### src/rtl/ram_fifo_ctrl_if.sv
// Byte-stream handshake bundle between producer/consumer and the RAM FIFO controller.
interface ram_fifo_ctrl_if #(
  parameter int DW = 8
);
  logic          wr_valid;
  logic [DW-1:0] wr_data;
  logic          wr_ready;
  logic          rd_valid;
  logic [DW-1:0] rd_data;
  logic          rd_ready;

  // controller side
  modport slave (
    input  wr_valid, wr_data, rd_ready,
    output wr_ready, rd_valid, rd_data
  );

  // producer/consumer side
  modport master (
    output wr_valid, wr_data, rd_ready,
    input  wr_ready, rd_valid, rd_data
  );
endinterface

### src/rtl/ram_fifo_ctrl.sv
// FIFO controller in front of a single-port byte RAM with registered read data.
// One RAM op per cycle. Write/read contention is arbitrated by a toggling
// priority bit. Reads land in a 2-entry in-order output buffer, so total
// capacity is DEPTH + 2.
module ram_fifo_ctrl #(
  parameter int AW = 10,
  parameter int DW = 8
) (
  input  logic          clk,
  input  logic          rst_n,
  ram_fifo_ctrl_if.slave strm,
  output logic          ram_en,
  output logic [AW-1:0] ram_address,
  output logic [DW-1:0] ram_datain,
  input  logic [DW-1:0] ram_dataout,
  output logic [AW:0]   ram_level,
  output logic          full,
  output logic          empty
);
  localparam logic [AW:0] DEPTH_L = {1'b1, {AW{1'b0}}};

  logic [AW-1:0] wr_ptr_q, wr_ptr_d;
  logic [AW-1:0] rd_ptr_q, rd_ptr_d;
  logic [AW:0]   level_q, level_d;
  logic [1:0]    obuf_cnt_q, obuf_cnt_d;
  logic [DW-1:0] obuf0_q, obuf0_d;   // head, drives rd_data
  logic [DW-1:0] obuf1_q, obuf1_d;
  logic          rd_pend_q, rd_pend_d;
  logic          prio_q, prio_d;     // 0 = write wins a contested cycle, 1 = read

  logic wr_want, rd_want, wr_ready, wr_fire, rd_issue, pop, rd_valid;
  logic [2:0] obuf_claim;

  // Arbitration and RAM drive; rd_want uses registered state only so
  // rd_ready never reaches wr_ready combinationally.
  always_comb begin
    full       = (level_q == DEPTH_L);
    empty      = (level_q == '0) && !rd_pend_q && (obuf_cnt_q == 2'd0);
    obuf_claim = {1'b0, obuf_cnt_q} + {2'b00, rd_pend_q};
    wr_want    = strm.wr_valid && !full;
    rd_want    = (level_q != '0) && (obuf_claim < 3'd2);
    wr_ready   = rst_n && !full && (!rd_want || !prio_q);
    wr_fire    = strm.wr_valid && wr_ready;
    rd_issue   = rd_want && !wr_fire;
    rd_valid   = (obuf_cnt_q != 2'd0);
    pop        = rd_valid && strm.rd_ready;
    ram_en      = wr_fire;
    ram_address = wr_fire ? wr_ptr_q : rd_ptr_q;
    ram_datain  = strm.wr_data;
  end

  assign strm.wr_ready = wr_ready;
  assign strm.rd_valid = rd_valid;
  assign strm.rd_data  = obuf0_q;
  assign ram_level     = level_q;

  // Pointer, level, pending-read and priority next state.
  always_comb begin
    wr_ptr_d  = wr_ptr_q;
    rd_ptr_d  = rd_ptr_q;
    level_d   = level_q;
    rd_pend_d = rd_issue;
    prio_d    = prio_q ^ (wr_want && rd_want);
    if (wr_fire) begin
      wr_ptr_d = wr_ptr_q + 1'b1;
      level_d  = level_q + 1'b1;
    end else if (rd_issue) begin
      rd_ptr_d = rd_ptr_q + 1'b1;
      level_d  = level_q - 1'b1;
    end
  end

  // Output buffer: capture the RAM word one cycle after issue, pop from head.
  always_comb begin
    obuf0_d    = obuf0_q;
    obuf1_d    = obuf1_q;
    obuf_cnt_d = obuf_cnt_q;
    case (obuf_cnt_q)
      2'd0: begin
        if (rd_pend_q) begin
          obuf0_d    = ram_dataout;
          obuf_cnt_d = 2'd1;
        end
      end
      2'd1: begin
        if (rd_pend_q && pop) begin
          obuf0_d = ram_dataout;
        end else if (rd_pend_q) begin
          obuf1_d    = ram_dataout;
          obuf_cnt_d = 2'd2;
        end else if (pop) begin
          obuf_cnt_d = 2'd0;
        end
      end
      default: begin
        if (pop) begin
          obuf0_d = obuf1_q;
          if (rd_pend_q) obuf1_d = ram_dataout;
          else           obuf_cnt_d = 2'd1;
        end
      end
    endcase
  end

  // State registers; reset discards everything including an in-flight read.
  always_ff @(posedge clk or negedge rst_n) begin
    if (!rst_n) begin
      wr_ptr_q   <= '0;
      rd_ptr_q   <= '0;
      level_q    <= '0;
      obuf_cnt_q <= 2'd0;
      obuf0_q    <= '0;
      obuf1_q    <= '0;
      rd_pend_q  <= 1'b0;
      prio_q     <= 1'b0;
    end else begin
      wr_ptr_q   <= wr_ptr_d;
      rd_ptr_q   <= rd_ptr_d;
      level_q    <= level_d;
      obuf_cnt_q <= obuf_cnt_d;
      obuf0_q    <= obuf0_d;
      obuf1_q    <= obuf1_d;
      rd_pend_q  <= rd_pend_d;
      prio_q     <= prio_d;
    end
  end
endmodule

### src/flat_wrapper.sv
// flat-port wrapper written by rule: the top's interface ports become plain ports
module ram_fifo_ctrl_flat 
#(
  parameter int AW = 10,
  parameter int DW = 8
)
  (clk, rst_n, ram_en, ram_address, ram_datain, ram_dataout, ram_level, full, empty, strm_wr_valid, strm_wr_data, strm_rd_ready, strm_wr_ready, strm_rd_valid, strm_rd_data);
  ram_fifo_ctrl_if #(.DW(DW)) strm_i ();
  input  logic clk;
  input  logic rst_n;
  output logic ram_en;
  output logic [AW-1:0] ram_address;
  output logic [DW-1:0] ram_datain;
  input  logic [DW-1:0] ram_dataout;
  output logic [AW:0] ram_level;
  output logic full;
  output logic empty;
  input wire logic [$bits(strm_i.wr_valid)-1:0] strm_wr_valid;
  input wire logic [$bits(strm_i.wr_data)-1:0] strm_wr_data;
  input wire logic [$bits(strm_i.rd_ready)-1:0] strm_rd_ready;
  output wire logic [$bits(strm_i.wr_ready)-1:0] strm_wr_ready;
  output wire logic [$bits(strm_i.rd_valid)-1:0] strm_rd_valid;
  output wire logic [$bits(strm_i.rd_data)-1:0] strm_rd_data;
  assign strm_i.wr_valid = strm_wr_valid;
  assign strm_i.wr_data = strm_wr_data;
  assign strm_i.rd_ready = strm_rd_ready;
  assign strm_wr_ready = strm_i.wr_ready;
  assign strm_rd_valid = strm_i.rd_valid;
  assign strm_rd_data = strm_i.rd_data;
  ram_fifo_ctrl #(.AW(AW), .DW(DW)) u_core (.clk(clk), .rst_n(rst_n), .strm(strm_i), .ram_en(ram_en), .ram_address(ram_address), .ram_datain(ram_datain), .ram_dataout(ram_dataout), .ram_level(ram_level), .full(full), .empty(empty));
endmodule
### config.mk
export PLATFORM = ihp-sg13g2
export DESIGN_NAME = ram_fifo_ctrl_flat
export DESIGN_NICKNAME = d
export VERILOG_FILES = /design/src/rtl/ram_fifo_ctrl_if.sv /design/src/rtl/ram_fifo_ctrl.sv /design/src/flat_wrapper.sv
export SDC_FILE = /design/constraint.sdc
export NUM_CORES = 1
export LEC_CHECK = 0
export ABC_AREA = 1
export BUFFER_PORTS_ARGS = -buffer_cell sg13g2_buf_2
export CAP_MARGIN = 20
export CORE_ASPECT_RATIO = 1.1
export CORE_MARGIN = 17
export CORE_UTILIZATION = 30
export DETAILED_ROUTE_END_ITERATION = 8
export GPL_ROUTABILITY_DRIVEN = 0
export PLACE_DENSITY = 0.59
export SKIP_LAST_GASP = 1
export SLEW_MARGIN = 10
export SYNTH_ARGS = -nofsm -noshare
export SYNTH_HDL_FRONTEND = slang
export SYNTH_SLANG_ARGS = --single-unit
### constraint.sdc
create_clock -name clk -period 3 [get_ports clk]
set_input_delay 0.15 -clock clk [delete_from_list [all_inputs] [get_ports clk]]
set_output_delay 0.15 -clock clk [all_outputs]
set_load 0.05 [all_outputs]
==> metrics, run 1 <==
outcome=finished clean; most used cell along the critical path=buf_1; average routed wire per standard cell=23.0 um; share of cells above drive strength 1=0.213; Ys Warns=1; Leakage=685 nW; Mapped Nets=approximately 340; clock latency on the worst-skew pair=240 ps; worst-path cell chain=nor2_2 -> nand2_2 -> nor2_2 -> nand2_2 -> nand3_1 -> nand3_1 -> buf_1 -> buf_1 -> buf_1 -> o21ai_1 -> buf_2; Psw=1.20 mW; maximum number of pins on one net before global-route repair=9; crit start category=register; CTS Hold Bufs=0; iteration count of the initial detailed-routing pass=4; RSZ-0062 raised after global routing=no; via count of the first global-routing pass=~2200; routed length on Metal3=4000 um; floorplan row count=35; slew at the pin closest to its max-slew limit=519 ps; area grow syn2layout=11.3%; final cycle utilization of the critical path=0.697; timing-limited maximum frequency=0.478 GHz; post-synthesis cell type with the largest combined area=dfrbpq_1; overall die area=between 0.02 and 0.03 mm2; pwr/cell area=568 mW/mm2; Flop pwr share=0.477; fin. max-slew vios=0; pins over their fanout limit=0; CTS tree=built; cell internal power dissipation=1.96 mW; final-layout fill cell count=1083; dominant synthesized flop cell=dfrbpq_1; number of hold-slack violations in the final timing report=0; global route total overflow=0; clk root buf=buf_4; DR WL Metal4=35 um; antenna violations before repair=0; Sw Share=0.380; part of the power in the clock network=0.085; per-cell via count in the routed design=5.65; boundary pin count=62; effective utilization at floorplan=0.308; worst-case headroom to the max-slew limit=0.793; gate count after technology mapping=~320; net count of the finished layout=397; total standard cell area after synthesis=~0.0050 mm2; total clock buffers created by CTS=9; first-pass GRT wire length=~14000 um; via count=2146; top post-synthesis cells by area=dfrbpq_1 50%, o21ai_1 8.2%, xnor2_1 7.6%; Metal2 routed wirelength after detailed routing=4720 um; combinational fraction of design power=0.438; Post-DP HPWL=6710 um; Finish-stage setup viols=0; Seq cells post-synth=51; Setup Total Neg Slack=0 ps; Highest Signal Layer=Metal4; register area=0.00250 mm2; average size of a mapped cell=15.6 um2; chip height=169 um; sequential area share after synthesis=0.501; delay of the slowest critical-path stage=between 200 and 300 ps; count of maximum capacitance violations=0; maximum fanout count along the critical path=8; worst vdd ir=8380 uV; global-route total usage across every layer=0.0448; sort of element at the end of the critical path=primary output; well tap count=0; signal arrival time at the worst endpoint=between 1500 and 2000 ps; total number of H-tree levels=3; TritonCTS sink count=51; shortest clock period the worst path allows after layout=2090 ps; area of the multi-input gates=0.00213 mm2; Diodes inserted=0; post-cts gate resize count=0; library cell contributing the largest single delay on the critical path=dfrbpq_1; highest-count cells in the layout ignoring fill and taps=51 x dfrbpq_1, 45 x o21ai_1, 45 x buf_2, 43 x inv_1, 40 x nand2_1; number of distinct standard cells referenced by the synthesized netlist=27; clock input transition at the sequential cells of the worst setup and hold paths=60 ps; Port Buffers=45; DRC violations left=0; Clock Tree Buf Depth=2; Die X-Extent=157 um; buffering stage count on the worst path with inverters included=4; kind of cell with the highest combined delay on the critical path=buffers and inverters; total power draw=3.16 mW; total setup buffers inserted after CTS=0; commonest non-fill, non-tap cell in the layout=dfrbpq_1; Setup CP Type=register to primary output; Hold/Removal Path Class=input pin to register; core area=0.0162 mm2; final setup skew=8.44 ps; drt initial violations=113; data required time of the worst path=2850 ps; Post-DRT Antenna Nets=0; post-detailed-routing wire length=8750 um; share of the synthesized area in the top cell type=0.501
metal layers:
metal	track usage	up-vias
Metal1	-	1179
Metal2	0.108	957
Metal3	0.0742	10
Metal4	0.000504	0
Metal5	0	-
sequential cells by signal (all words and copies together) (netlist names):
name and count:
u_core.rd_ptr_q 10, u_core.obuf_cnt_q 2, u_core.prio_q 1, u_core.rd_pend_q 1, u_core.obuf1_q 8, u_core.wr_ptr_q 10
u_core.strm.rd_data 8, u_core.ram_level 11
power groups by stage:
| stage | sequential, mW | clock [mW] | combinational, mW |
|---|---|---|---|
| floorplan | 1.69 | 0 | 0.874 |
| global placement | 1.51 | 0 | 1.38 |
| detailed placement | 1.52 | 0 | 1.39 |
| CTS | 1.51 | 0.281 | 1.40 |
| global route | 1.53 | 0.307 | 1.52 |
| finish | 1.51 | 0.268 | 1.38 |
worst reg2reg max path: stages, from the launching register on:
cell	delay (ps)
dfrbpq_1	250
nor2_2	90
nand2_2	70
nor2_2	70
nand2_2	70
nand3_1	80
nand3_1	230
buf_1	210
buf_1	160
xnor2_1	140
nand3_1	120
nand2_2	60
nand3_1	120
nand2_1	90
nand2_2	60
nand3_1	50
nand2_1	60
nand2_1	40
layout make-up:
class                   count  area share
flip-flops and latches     51       0.450
repair buffers             66       0.101
multi-input cells         210       0.383
clock inverters             5     0.00490
inverters                  39      0.0385
clock buffers               9      0.0235
metrics by stage:
| stage | setup slack, ps | hold WS (ps) | std cells | util | area [um2] |
|---|---|---|---|---|---|
| 2_1_floorplan | 1030 | 247 | 319 | - | 4990 |
| 3_3_place_gp | 1040 | 275 | 366 | 0.333 | 5400 |
| 3_5_place_dp | 955 | 279 | 366 | 0.333 | 5400 |
| 4_1_cts | 889 | 104 | 380 | 0.343 | 5560 |
| 5_1_grt | 699 | 99.3 | 380 | 0.343 | 5560 |
| 6_report | 908 | 117 | 380 | 0.343 | 5560 |
synthesized netlist by cell type, types with 2 or more instances:
cell type and n:
o21ai_1 45, nand2_1 40, nor2_1 14, a21oi_2 2, buf_4 2, buf_1 17, xnor2_1 26, nand2b_1 5
nand3_1 17, mux2_1 9, nor2b_1 4, dfrbpq_1 51, nand2_2 11, nor2b_2 4, nand3b_1 3, nor2_2 8
nand4_1 3, a21oi_1 8, nor3_1 5, inv_1 38
kinds of logic after synthesis:
family	Yosys count	share of synthesized area
flops	51	0.501
xor+xnor	27	0.0785
buf+inv	58	0.0734
compound gates	57	0.107
simple gates	117	0.208
mux	9	0.0327
final timing paths:
path,cells after the start,slack [ps],start,to
setup reg to reg,17,930,u_core.ram_level[0],u_core.ram_level[10]
max in group asynchronous,4,2130,rst_n,u_core.obuf_cnt_q[1]
hold / removal,3,120,ram_dataout[0],u_core.obuf1_q[0]
setup / recovery,11,910,u_core.ram_level[0],ram_address[5]
hold reg to reg,1,290,u_core.rd_ptr_q[9],u_core.rd_ptr_q[9]
min in group asynchronous,2,350,rst_n,u_core.rd_ptr_q[1]
Power figures use the tool's default switching activity.
==> inputs of run 2 (changes only) <==
--- a/config.mk
+++ b/config.mk
@@ -13,7 +13,7 @@
 export CORE_UTILIZATION = 30
 export DETAILED_ROUTE_END_ITERATION = 8
 export GPL_ROUTABILITY_DRIVEN = 0
-export PLACE_DENSITY = 0.59
+export PLACE_DENSITY = 0.61
 export SKIP_LAST_GASP = 1
 export SLEW_MARGIN = 10
 export SYNTH_ARGS = -nofsm -noshare
==> constraint.sdc (replaced) <==
create_clock -name clk -period 1.86 [get_ports clk]
set_input_delay 0.093 -clock clk [delete_from_list [all_inputs] [get_ports clk]]
set_output_delay 0.093 -clock clk [all_outputs]
set_load 0.05 [all_outputs]
==> metrics, run 2 (synthesized netlist as in run 1, its figures left out) <==
global route total overflow=0; CTS Hold Bufs=0; Leakage=roughly 670 nW; CTS tree=built; data required time of the worst path=roughly 2000 ps; clock input transition at the sequential cells of the worst setup and hold paths=around 50 ps; DRC violations left=0; Worst R2R Start=u_core.ram_level[5]; Post-DP Area=0.00547 mm2; slew at the pin closest to its max-slew limit=512 ps; Post-DP HPWL=6960 um; Finish-stage setup viols=0; share of cells above drive strength 1=0.239; drt initial violations=83; highest-count cells in the layout ignoring fill and taps=50 x buf_2, 49 x buf_1, 45 x o21ai_1, 43 x inv_1, 40 x dfrbpq_1; final design area excluding fillers=0.00584 mm2; Cells on Worst Hold Path=3; Port Buffers=45; floorplan row count=35; total power draw=5.32 mW; worst slack, placed=46.2 ps; net count of the finished layout=429; core area=0.0162 mm2; worst vdd ir=slightly above 9000 uV; effective utilization at floorplan=0.308; average routed wire per standard cell=22.1 um; end of the worst register-to-register path=u_core.ram_level[10]; count of maximum capacitance violations=0; TritonCTS sink count=51; final cycle utilization of the critical path=0.973; FF-to-FF path depth=18; clock latency on the worst-skew pair=230 ps; commonest non-fill, non-tap cell in the layout=buf_2; chip height=169 um; RSZ-0062 raised after global routing=yes; crit start category=register; number of flip-flops in the largest register=11; post-detailed-routing wire length=9160 um; Hold Path Origin=ram_dataout[2]; maximum number of pins on one net before global-route repair=9; boundary pin count=62; fin. max-slew vios=0; Setup CP Type=register to register; first-pass GRT wire length=about 14000 um; Clock Tree Buf Depth=2; clk root buf=buf_4; via count=approximately 2300; Setup Total Neg Slack=0 ps; well tap count=0; overall die area=0.0266 mm2; signal arrival time at the worst endpoint=between 1500 and 2000 ps; number of hold-slack violations in the final timing report=0; flop-to-flop setup slack=about 50 ps; iteration count of the initial detailed-routing pass=4; antenna violations before repair=0; worst-case headroom to the max-slew limit=0.796; Hold/Removal Path Class=input pin to register; final setup margin=49.7 ps; pins over their fanout limit=0; maximum fanout count along the critical path=4; outcome=finished clean; via count of the first global-routing pass=2263; final setup skew=5.01 ps; Hold WS=49.1 ps; pwr/cell area=910 mW/mm2; per-cell via count in the routed design=5.52; total number of H-tree levels=3; global-route total usage across every layer=0.0455; Diodes inserted=0; total clock buffers created by CTS=9; Min-Delay Endpoint=u_core.obuf1_q[2]; sort of element at the end of the critical path=register; Die X-Extent=157 um; timing-limited maximum frequency=0.552 GHz; Post-DRT Antenna Nets=0; shortest clock period the worst path allows after layout=around 1800 ps; area grow syn2layout=17.1%
-- run 2: timing repair --
| action | 4_1_cts | 5_1_grt |
|---|---|---|
| setup buffers | 1 | 24 |
| endpoints found under the setup margin | 8 | 11 |
| pin swaps | 1 | 11 |
| resized for setup | 1 | 6 |
| hold endpoints to repair | 0 | 0 |
-- run 2: critical path, stage by stage (launching register included) --
cell,delay (ps)
dfrbpq_2,200
nor2_2,80
nand2_2,90
nor2_2,70
nand2_2,60
nand3_1,80
nand3_1,110
buf_2,130
xnor2_1,130
buf_1,110
nand2_2,50
nand2_2,40
nand3_1,80
nand2_2,50
nand3_1,140
nand3_1,100
nand3_1,80
nand2_1,50
nand2_1,50
-- run 2: through the flow --
stage / util / std cells
after global placement: 0.338 / 373
after floorplan: - / 319
final: 0.361 / 414
after CTS: 0.349 / 390
after detailed placement: 0.338 / 373
after global routing: 0.361 / 414
-- run 2: report_power, final --
part	internal, mW	switching [mW]
Sequential	2.20	0.219
Combinational	0.909	1.53
Clock	0.199	0.253
Total	3.31	2.01
-- run 2: how the worst max path moves through the flow --
stage                              from              endpoint  slack, ps  cells after the start
finish              u_core.ram_level[5]  u_core.ram_level[10]         50                     18
global route        u_core.ram_level[5]  u_core.ram_level[10]       -110                     18
CTS                 u_core.ram_level[2]        ram_address[3]          7                     11
detailed placement  u_core.ram_level[2]  u_core.ram_level[10]         50                     18
global placement    u_core.ram_level[2]  u_core.ram_level[10]        100                     18
floorplan           u_core.ram_level[6]   u_core.ram_level[9]          3                     16
-- run 2: final cells by class --
type | instances | area (um2)
inverters | 39 | 214
repair buffers | 98 | 809
clock inverters | 5 | 27.2
clock buffers | 11 | 145
fillers | 1075 | 10300
multi-input cells | 210 | 2130
flip-flops and latches | 51 | 2520
-- run 2: per-layer routing --
layer   wire length [um]  GRT usage
Metal4               101          0
Metal5                 0          0
Metal3              4040     0.0714
Metal2              5020      0.115
==> inputs of run 3 (changes only) <==
--- a/config.mk
+++ b/config.mk
@@ -5,7 +5,6 @@
 export SDC_FILE = /design/constraint.sdc
 export NUM_CORES = 1
 export LEC_CHECK = 0
-export ABC_AREA = 1
 export BUFFER_PORTS_ARGS = -buffer_cell sg13g2_buf_2
 export CAP_MARGIN = 20
 export CORE_ASPECT_RATIO = 1.1
==> constraint.sdc (replaced) <==
create_clock -name clk -period 1.86 [get_ports clk]
set_input_delay 0.186 -clock clk [delete_from_list [all_inputs] [get_ports clk]]
set_output_delay 0.186 -clock clk [all_outputs]
set_load 0.05 [all_outputs]
==> metrics, run 3 <==
antenna violations before repair=0; crit start category=register; overall die area=approximately 0.025 mm2; outcome=finished clean; average routed wire per standard cell=24.6 um; core area=0.0147 mm2; CTS Hold Bufs=0; pins over their fanout limit=0; number of flip-flops in the largest register=11; most frequent cell after synthesis=dfrbpq_1; via count=1825; Hold WS=158 ps; drt initial violations=118; clock input transition at the sequential cells of the worst setup and hold paths=50 ps; commonest non-fill, non-tap cell in the layout=dfrbpq_1; Seq cells post-synth=51; maximum fanout count along the critical path=8; worst vdd ir=4760 uV; floorplan row count=33; final design area excluding fillers=0.00526 mm2; worst slack, placed=between 100 and 150 ps; top post-synthesis cells by area=dfrbpq_1 54%, mux2_1 7.1%, xnor2_1 6.3%; Ys Warns=1; Post-DRT Antenna Nets=0; net count of the finished layout=331; Post-DP Area=just over 0.005 mm2; global-route total usage across every layer=0.0427; first-pass GRT wire length=between 10000 and 15000 um; DRC violations left=0; via count of the first global-routing pass=approximately 1900; chip height=164 um; iteration count of the initial detailed-routing pass=4; number of distinct standard cells referenced by the synthesized netlist=28; sequential area share after synthesis=0.540; data required time of the worst path=1670 ps; post-detailed-routing wire length=approximately 7700 um; area of the multi-input gates=0.00195 mm2; pwr/cell area=835 mW/mm2; share of cells above drive strength 1=0.194; total number of H-tree levels=3; clk root buf=buf_4; well tap count=0; CTS tree=built; final-layout fill cell count=958; number of hold-slack violations in the final timing report=0; global route total overflow=0; gate count after technology mapping=around 250; Mapped Nets=265; slew at the pin closest to its max-slew limit=~300 ps; fin. max-slew vios=0; Diodes inserted=0; Port Buffers=45; Leakage=612 nW; maximum number of pins on one net before global-route repair=9; post-synthesis cell type with the largest combined area=dfrbpq_1; most instantiated cells after synthesis=51 x dfrbpq_1, 24 x nand2_1, 20 x xnor2_1; total standard cell area after synthesis=roughly 0.0046 mm2; final setup skew=5.46 ps; worst-case headroom to the max-slew limit=0.882; register area=0.00250 mm2; placed cells=293; Die X-Extent=around 150 um; effective utilization at floorplan=0.314; signal arrival time at the worst endpoint=1550 ps; Hold/Removal Path Class=input pin to register; final cycle utilization of the critical path=0.932; sort of element at the end of the critical path=primary output; average size of a mapped cell=between 15 and 20 um2; clock latency on the worst-skew pair=roughly 230 ps; Clock Tree Buf Depth=2; dominant synthesized flop cell=dfrbpq_1; timing-limited maximum frequency=just under 0.6 GHz; area grow syn2layout=13.7%; final setup margin=127 ps; count of maximum capacitance violations=0; Post-Layout Cell Count=314; per-cell via count in the routed design=approximately 5.8; total clock buffers created by CTS=9; Finish-stage setup viols=0; highest-count cells in the layout ignoring fill and taps=50 x dfrbpq_1, 48 x buf_2, 25 x buf_1, 24 x nand2_1, 20 x xnor2_1; boundary pin count=62; Post-DP HPWL=just over 6000 um; Setup CP Type=register to primary output; TritonCTS sink count=51; shortest clock period the worst path allows after layout=1730 ps; share of the synthesized area in the top cell type=0.540
==> run 3: cell count changes after synthesis, sizes merged, moves of 4 or more <==
| cell | previous run | this run |
|---|---|---|
| nand3 | 17 | 11 |
| a221oi | 0 | 4 |
| nand2 | 51 | 24 |
| and2 | 1 | 19 |
| xnor2 | 26 | 20 |
| nor2b | 8 | 2 |
| inv | 39 | 4 |
| or2 | 0 | 4 |
| nor3 | 6 | 1 |
| o21ai | 45 | 19 |
| nor2 | 22 | 4 |
| mux2 | 9 | 18 |
| xor2 | 1 | 10 |
==> run 3: layout make-up <==
class	instances	area share
Clock buffer	9	0.0248
Timing Repair Buffer	74	0.120
Inverter	4	0.00414
Sequential cell	51	0.475
Clock inverter	5	0.00517
Multi-Input combinational cell	171	0.371
==> run 3: metrics by stage <==
| stage | setup TNS, ps | utilization | power (mW) |
|---|---|---|---|
| finish | 0 | 0.357 | 4.40 |
| detailed placement | 0 | 0.343 | 4.00 |
| global route | -14.7 | 0.357 | 4.65 |
| floorplan | 0 | - | 3.55 |
| global placement | 0 | 0.343 | 3.98 |
| CTS | 0 | 0.355 | 4.43 |
==> run 3: cell families (layout without fill, tap and decap cells) <==
family / count (synthesis) / in the layout / share of synthesized area
xor gates and xnor gates: 30 / 30 / 0.0941
muxes: 19 / 19 / 0.0788
AOI/OAI and AO/OA: 40 / 40 / 0.0854
and+or+nand+nor: 82 / 82 / 0.163
buffers and inverters: 23 / 92 / 0.0384
DFF: 51 / 51 / 0.540
==> run 3: power by group <==
group	switching (mW)	internal, mW	total, mW
clock network	0.233	0.187	0.420
logic	0.983	0.621	1.60
registers	0.259	2.11	2.37
total	1.48	2.92	4.40
==> run 3: metal layers <==
| layer | up-vias | track usage | share of wire | wire length (um) |
|---|---|---|---|---|
| Metal2 | 780 | 0.107 | 0.54 | 4170 |
| Metal3 | 28 | 0.0683 | 0.45 | 3450 |
| Metal1 | 1017 | - | - | - |
| Metal4 | 0 | 0.000563 | 0.012 | 91 |
| Metal5 | - | 0 | 0 | 0 |
==> run 3: repair_timing <==
| item | 4_1_cts | 5_1_grt |
|---|---|---|
| endpoints found under the setup margin | 10 | 15 |
| setup buffers | 2 | 5 |
| resized for setup | 0 | 2 |
| pin swaps | 1 | 4 |
==> run 3: final timing paths <==
kind | start | endpoint | slack [ps] | cells after the start
setup reg to reg | u_core.ram_level[2] | u_core.ram_level[5] | 240 | 10
min in group asynchronous | rst_n | u_core.obuf1_q[3] | 190 | 1
hold / removal | ram_dataout[3] | u_core.obuf1_q[3] | 160 | 2
max in group asynchronous | rst_n | u_core.wr_ptr_q[3] | 970 | 4
setup / recovery | u_core.ram_level[2] | ram_address[9] | 130 | 7
hold reg to reg | u_core.rd_ptr_q[9] | u_core.rd_ptr_q[9] | 280 | 1
==> run 3: critical path, stage by stage, from the launching register on <==
cell and delay (ps):
dfrbpq_1 230, nor4_2 200, nand3_1 150, a221oi_1 160
buf_2 120, buf_4 120, mux2_1 180, buf_2 150
